[config.mk]
export PLATFORM = ihp-sg13g2
export DESIGN_NAME = fifo_sync_param
export DESIGN_NICKNAME = d
export VERILOG_FILES = /design/src/rtl/fifo_sync_param.sv
export SDC_FILE = /design/constraint.sdc
export NUM_CORES = 2
export LEC_CHECK = 0
export BUFFER_PORTS_ARGS = -buffer_cell sg13g2_buf_4
export CAP_MARGIN = 0
export CORE_UTILIZATION = 45
export DETAILED_ROUTE_END_ITERATION = 8
export PLACE_DENSITY = 0.66
export SLEW_MARGIN = 0
export SYNTH_ARGS = -nofsm -noshare
export SYNTH_HDL_FRONTEND = slang
export SYNTH_SLANG_ARGS = --single-unit
[constraint.sdc]
create_clock -name clk -period 4.16 [get_ports clk]
set_clock_uncertainty 0.1 [all_clocks]
set_input_delay 0.832 -clock clk [delete_from_list [all_inputs] [get_ports clk]]
set_output_delay 0.832 -clock clk [all_outputs]
set_load 0.01 [all_outputs]
[src/rtl/fifo_sync_param.sv]
// -----------------------------------------------------------------------------
// fifo_sync_param
//
// Parametrised single-clock FIFO for board-level and fabric producers and
// consumers. It can take its write and read requests either as per-cycle
// strobes or as slow level enables, which are synchronised and turned into
// one pulse per rising edge. It offers a standard registered read or a
// first-word-fall-through read. It reports a fill count, almost-full and
// almost-empty thresholds, and sticky overflow and underflow errors.
//
// Parameters
//   DATA_W     data word width in bits
//   ADDR_W     log2 of the depth (DEPTH = 2**ADDR_W), 2..12
//   EDGE_MODE  1: wr_en/rd_en are synchronised and rising-edge detected
//              0: wr_en/rd_en are used directly as per-cycle strobes
//   FWFT       0: standard registered read, 1: first-word-fall-through
//   AF_THRESH  almost_full  when count >= AF_THRESH (1..DEPTH)
//   AE_THRESH  almost_empty when count <= AE_THRESH (0..DEPTH-1)
//
// Ports
//   clk           system clock, rising edge
//   rst           synchronous active-high reset
//   wr_en         write request
//   wr_data       write data, sampled when the internal push strobe is high
//   rd_en         read request / pop
//   err_clr       clears overflow and underflow
//   rd_data       read data (registered)
//   rd_valid      FWFT=0: one-cycle pulse for new rd_data
//                 FWFT=1: a head word is present on rd_data
//   full, empty   FIFO holds DEPTH / 0 words
//   almost_full   count >= AF_THRESH
//   almost_empty  count <= AE_THRESH
//   count         number of stored words, 0..DEPTH
//   overflow      sticky: push attempted while full
//   underflow     sticky: pop attempted while empty
// -----------------------------------------------------------------------------
module fifo_sync_param #(
  parameter int DATA_W    = 4,
  parameter int ADDR_W    = 9,
  parameter int EDGE_MODE = 1,
  parameter int FWFT      = 0,
  parameter int AF_THRESH = (2 ** ADDR_W) - 4,
  parameter int AE_THRESH = 4
) (
  input  logic              clk,
  input  logic              rst,
  input  logic              wr_en,
  input  logic [DATA_W-1:0] wr_data,
  input  logic              rd_en,
  input  logic              err_clr,
  output logic [DATA_W-1:0] rd_data,
  output logic              rd_valid,
  output logic              full,
  output logic              empty,
  output logic              almost_full,
  output logic              almost_empty,
  output logic [ADDR_W:0]   count,
  output logic              overflow,
  output logic              underflow
);

  localparam int              DEPTH   = 2 ** ADDR_W;
  localparam logic [ADDR_W:0] PTR_ONE = (ADDR_W + 1)'(1);
  localparam logic [ADDR_W:0] AF_LVL  = (ADDR_W + 1)'(AF_THRESH);
  localparam logic [ADDR_W:0] AE_LVL  = (ADDR_W + 1)'(AE_THRESH);

  // ---------------------------------------------------------------------------
  // Request conditioning: push/pop are the internal one-cycle strobes.
  // ---------------------------------------------------------------------------
  logic push;
  logic pop;

  if (EDGE_MODE != 0) begin : g_edge
    logic [1:0] wr_sync_q;
    logic [1:0] rd_sync_q;
    logic       wr_prev_q;
    logic       rd_prev_q;

    // Two-flop synchroniser followed by a delayed copy for edge detection.
    // Everything resets to 0, so an enable held high through reset still
    // produces exactly one strobe after release.
    always_ff @(posedge clk) begin
      if (rst) begin
        wr_sync_q <= '0;
        rd_sync_q <= '0;
        wr_prev_q <= 1'b0;
        rd_prev_q <= 1'b0;
      end else begin
        wr_sync_q <= {wr_sync_q[0], wr_en};
        rd_sync_q <= {rd_sync_q[0], rd_en};
        wr_prev_q <= wr_sync_q[1];
        rd_prev_q <= rd_sync_q[1];
      end
    end

    assign push = wr_sync_q[1] & ~wr_prev_q;
    assign pop  = rd_sync_q[1] & ~rd_prev_q;
  end else begin : g_strobe
    assign push = wr_en;
    assign pop  = rd_en;
  end

  // ---------------------------------------------------------------------------
  // State
  // ---------------------------------------------------------------------------
  logic [DATA_W-1:0] mem [DEPTH];

  logic [ADDR_W:0]   wr_ptr_q, wr_ptr_d;
  logic [ADDR_W:0]   rd_ptr_q, rd_ptr_d;
  logic [ADDR_W:0]   count_q, count_d;
  logic              full_q, full_d;
  logic              empty_q, empty_d;
  logic              af_q, af_d;
  logic              ae_q, ae_d;
  logic              ovf_q, ovf_d;
  logic              unf_q, unf_d;
  logic              rd_valid_q, rd_valid_d;
  logic [DATA_W-1:0] rd_data_q, rd_data_d;

  logic              wr_ok;
  logic              rd_ok;
  logic [ADDR_W-1:0] wr_addr;
  logic [ADDR_W-1:0] rd_addr;
  logic [ADDR_W-1:0] rd_addr_d;

  // Accepts use the registered flags, so a rejected request never moves a
  // pointer or touches the memory.
  assign wr_ok     = push & ~full_q;
  assign rd_ok     = pop & ~empty_q;
  assign wr_addr   = wr_ptr_q[ADDR_W-1:0];
  assign rd_addr   = rd_ptr_q[ADDR_W-1:0];
  assign rd_addr_d = rd_ptr_d[ADDR_W-1:0];

  // Pointers carry one extra wrap bit: equal addresses with differing wrap
  // bits means full, and the plain difference is the fill count.
  // NOTE: every variable written in an always_comb gets a default first, so no
  // path can leave it unassigned and infer a latch.
  always_comb begin
    wr_ptr_d = wr_ptr_q;
    rd_ptr_d = rd_ptr_q;
    if (wr_ok) wr_ptr_d = wr_ptr_q + PTR_ONE;
    if (rd_ok) rd_ptr_d = rd_ptr_q + PTR_ONE;

    count_d = wr_ptr_d - rd_ptr_d;
    empty_d = (count_d == '0);
    full_d  = (wr_ptr_d[ADDR_W-1:0] == rd_ptr_d[ADDR_W-1:0]) &&
              (wr_ptr_d[ADDR_W] != rd_ptr_d[ADDR_W]);
    af_d    = (count_d >= AF_LVL);
    ae_d    = (count_d <= AE_LVL);

    // A new error event in the clearing cycle wins over err_clr.
    ovf_d   = (ovf_q & ~err_clr) | (push & full_q);
    unf_d   = (unf_q & ~err_clr) | (pop & empty_q);
  end

  // Read stage. In FWFT mode the output register is loaded with whatever
  // will be the head after this edge. The only time that head is being
  // written on the same edge is a write that leaves exactly one word, so
  // that word is forwarded from wr_data.
  always_comb begin
    rd_data_d  = rd_data_q;
    rd_valid_d = 1'b0;
    if (FWFT != 0) begin
      rd_valid_d = ~empty_d;
      if (!empty_d) begin
        rd_data_d = (wr_ok && (wr_addr == rd_addr_d)) ? wr_data : mem[rd_addr_d];
      end
    end else begin
      rd_valid_d = rd_ok;
      if (rd_ok) rd_data_d = mem[rd_addr];
    end
  end

  // NOTE: the storage array has no reset; clearing it would prevent RAM
  // inference, and stale words are unreachable once the pointers are reset.
  always_ff @(posedge clk) begin
    if (wr_ok) mem[wr_addr] <= wr_data;
  end

  // NOTE: sequential state uses non-blocking assignments only, so every
  // register samples the values from before the edge regardless of order.
  always_ff @(posedge clk) begin
    if (rst) begin
      wr_ptr_q   <= '0;
      rd_ptr_q   <= '0;
      count_q    <= '0;
      full_q     <= 1'b0;
      empty_q    <= 1'b1;
      af_q       <= 1'b0;
      ae_q       <= 1'b1;
      ovf_q      <= 1'b0;
      unf_q      <= 1'b0;
      rd_valid_q <= 1'b0;
      rd_data_q  <= '0;
    end else begin
      wr_ptr_q   <= wr_ptr_d;
      rd_ptr_q   <= rd_ptr_d;
      count_q    <= count_d;
      full_q     <= full_d;
      empty_q    <= empty_d;
      af_q       <= af_d;
      ae_q       <= ae_d;
      ovf_q      <= ovf_d;
      unf_q      <= unf_d;
      rd_valid_q <= rd_valid_d;
      rd_data_q  <= rd_data_d;
    end
  end

  assign rd_data      = rd_data_q;
  assign rd_valid     = rd_valid_q;
  assign full         = full_q;
  assign empty        = empty_q;
  assign almost_full  = af_q;
  assign almost_empty = ae_q;
  assign count        = count_q;
  assign overflow     = ovf_q;
  assign underflow    = unf_q;

endmodule

==> reports/qor.yml <==
grt_use_total_pct: 9.93
seq_area_frac_synth_pct: 57.7
grt_pass1_wl_um: 508000
finalSetupTns_ns: 0
route.vias.total: 56222
crit_type: "reg -> reg"
maxCapViolations: 0
arrival_ns: 3.40
peakVddDrop_v: 0.00642
die-area_mm2: 0.441
grt_pass1_vias: 62098
cts.sinks: 2095
grt_antenna_before_repair: 2
place_congestion: 0.452
r2r_setup_slack_ns: 1.00
nNetsFinal: 9005
maxSlewHeadroom_pct: 45.5
startpoint: "g_edge.wr_prev_q$_SDFF_PP0_"
grt_max_degree: 17
yosys_warnings: 1
post-cts-setup-buffers: 0
synth-seq-cells: 2095
via_per_inst: 6.24
nWellTaps: 0
cts-root-buf: "buf_16"
post-route-period-util_pct: 75.9
final-hold-violation-count: 0
fmax_mhz: 317
wl_per_cell_um: 38.5
cp.required_ns: 4.40
drt_iter0_drc: 2430
hold_class: "reg -> reg"
ant_nets: 0
dr.pass1.iters: 6
final-max-slew-violation-count: 0
tightest_slew_ns: 1.37
coreArea_mm2: 0.392
drv_fanout: 1
clk_latency_ns: 0.47
dieWidth_um: 664
layout-drive-gt1-share_pct: 5.25
min_period_ns: 3.16
start_kind: "flip-flop"
synthDistinctLibCells: 37
wl_um: 347000
rows: 165
violations: "max-fanout violations"
portBuffers: 29
endpoint_kind: "flip-flop"
setup_viol: 0
leakage_nw: 12900
htree_levels: 6
cp-endpoint: "mem[492][2]$_DFFE_PP_"
critPathMaxFanout: 8
cts_resized: 0
cts.path.max_buffers: 4
netlist_area_mm2: 0.178
p_per_area_mw_per_mm2: 230
dieHeight_um: 664
cts_tree: "done"
status: "complete, but fails checks"
grt_overflow: 0
grt_setup_unrepaired: "no"
instances_no_fill: 9014
r2r_cells: 8
r2r-end: "mem[492][2]$_DFFE_PP_"
dpl.hpwl_um: 262000
clk_pin_slew_ns: 0.02
place_inst: 8651
io_pins: 30
cts_made_buffers: 343
synth.avg_cell_area_um2: 28.0
initial_utilization_pct: 45.4
synthToLayoutAreaGrowth_pct: 18.5
r2r_start: "g_edge.wr_prev_q$_SDFF_PP0_"
dominantRegCellSynth: "dfrbpq_1"
synthCells: 6364
hold_buffers: 0
drcViolationCount: 0
[Yosys cell counts (11+ instances only)]
master,n,area share [%]
xnor2_1,32,0.26
o21ai_1,40,0.20
nand2b_1,24,0.12
mux2_1,2067,21
inv_1,13,0.040
nand3_1,23,0.12
or2_1,11,0.056
dfrbpq_1,2095,58
nor3_1,13,0.066
buf_4,11,0.090
nor2_1,156,0.64
buf_2,90,0.46
nor2b_1,21,0.11
a22oi_1,11,0.067
a21oi_1,36,0.18
nand2_1,488,2.0
buf_1,485,2.0
and2_1,20,0.10
mux4_1,662,14
[per-layer routing]
metal | global-route usage, % | wire length, um | vias up
Metal2 | 23.0 | 178000 | 26546
Metal5 | 0 | 55 | -
Metal4 | 0.100 | 5370 | 8
Metal3 | 17.1 | 164000 | 665
Metal1 | - | - | 29003
[state kept, by name, indices dropped and copies added (netlist names)]
name,count
count,10
rd_data,4
rd_ptr_q,10
almost_full,1
full,1
mem,2048
wr_ptr_q,10
g_edge.wr_prev_q,1
g_edge.rd_prev_q,1
almost_empty,1
g_edge.rd_sync_q,2
g_edge.wr_sync_q,2
underflow,1
rd_valid,1
overflow,1
empty,1
[cells in the final DEF, fill, tap and decap left out, types with 3 or more instances in the layout]
| master | n |
|---|---|
| a21oi_1 | 36 |
| a221oi_1 | 3 |
| a22oi_1 | 11 |
| and2_1 | 20 |
| buf_1 | 689 |
| buf_16 | 361 |
| buf_2 | 58 |
| buf_4 | 39 |
| buf_8 | 3 |
| dfrbpq_1 | 2095 |
| inv_1 | 14 |
| mux2_1 | 2067 |
| mux4_1 | 662 |
| nand2_1 | 488 |
| nand2_2 | 3 |
| nand2b_1 | 24 |
| nand3_1 | 23 |
| nand3b_1 | 4 |
| nand4_1 | 10 |
| nor2_1 | 156 |
| nor2b_1 | 21 |
| nor3_1 | 13 |
| nor4_1 | 10 |
| nor4_2 | 3 |
| o21ai_1 | 40 |
| or2_1 | 11 |
| or3_1 | 4 |
| tiehi | 2095 |
| xnor2_1 | 32 |
| xor2_1 | 8 |
[through the flow]
step / power [mW] / setup slack [ns] / instance area [um2] / utilization (%) / hold slack, ns
floorplan: 29.1 / 1.94 / 193000 / - / 0.146
global placement: 29.6 / 0.848 / 194000 / 49.6 / 0.157
detailed placement: 29.6 / 0.859 / 194000 / 49.6 / 0.162
CTS: 48.5 / 0.840 / 211000 / 53.8 / 0.169
global route: 49.5 / 0.604 / 211000 / 53.8 / 0.174
finish: 48.4 / 1.00 / 211000 / 53.8 / 0.167
[how the worst min path moves through the flow]
| stage | startpoint | endpoint | slack, ns | depth (start not counted) |
|---|---|---|---|---|
| 2_1_floorplan | g_edge.rd_sync_q[0]$_SDFF_PP0_ | g_edge.rd_sync_q[1]$_SDFF_PP0_ | 0.15 | 1 |
| 3_3_place_gp | g_edge.rd_sync_q[0]$_SDFF_PP0_ | g_edge.rd_sync_q[1]$_SDFF_PP0_ | 0.16 | 1 |
| 3_5_place_dp | g_edge.rd_sync_q[0]$_SDFF_PP0_ | g_edge.rd_sync_q[1]$_SDFF_PP0_ | 0.16 | 1 |
| 4_1_cts | g_edge.rd_sync_q[0]$_SDFF_PP0_ | g_edge.rd_sync_q[1]$_SDFF_PP0_ | 0.17 | 1 |
| 5_1_grt | g_edge.rd_sync_q[0]$_SDFF_PP0_ | g_edge.rd_sync_q[1]$_SDFF_PP0_ | 0.17 | 1 |
| 6_report | g_edge.rd_sync_q[0]$_SDFF_PP0_ | g_edge.rd_sync_q[1]$_SDFF_PP0_ | 0.17 | 1 |
[cell families (layout without fill, tap and decap cells)]
kind of cell / after synthesis / after routing / synth area share, %
AOI/OAI and AO/OA: 93 / 93 / 0.502
muxes: 2729 / 2729 / 35.3
and+or+nand+nor: 796 / 796 / 3.48
other: 1 / 2096 / 0.00408
DFF: 2095 / 2095 / 57.7
buffers and inverters: 610 / 1165 / 2.73
xor gates and xnor gates: 40 / 40 / 0.326
[area by class of cell]
cell class / instances / area [um2]
clock inverters: 1 / 5.44
repair buffers: 789 / 6160
clock buffers: 361 / 16400
flip-flops and latches: 2095 / 103000
diodes: 1 / 5.44
fillers: 19284 / 181000
tie cells: 2095 / 15200
inverters: 14 / 81.6
multi-input cells: 3658 / 70400
[report_power, final]
group,switching (mW),internal (mW),total (mW)
logic,0.805,0.769,1.57
registers,0.319,27.6,27.9
clock network,6.27,12.6,18.9
total,7.40,41.0,48.4
[critical path, cell delays in order (launching register included)]
cell and delay (ns):
dfrbpq_1 0.16, nand2b_2 0.13, buf_1 0.16, or2_1 0.20
nor4_1 1.07, buf_4 0.50, buf_2 0.25, nand2_1 0.27
mux2_1 0.19
No activity file was read; power rests on OpenSTA's default activity.
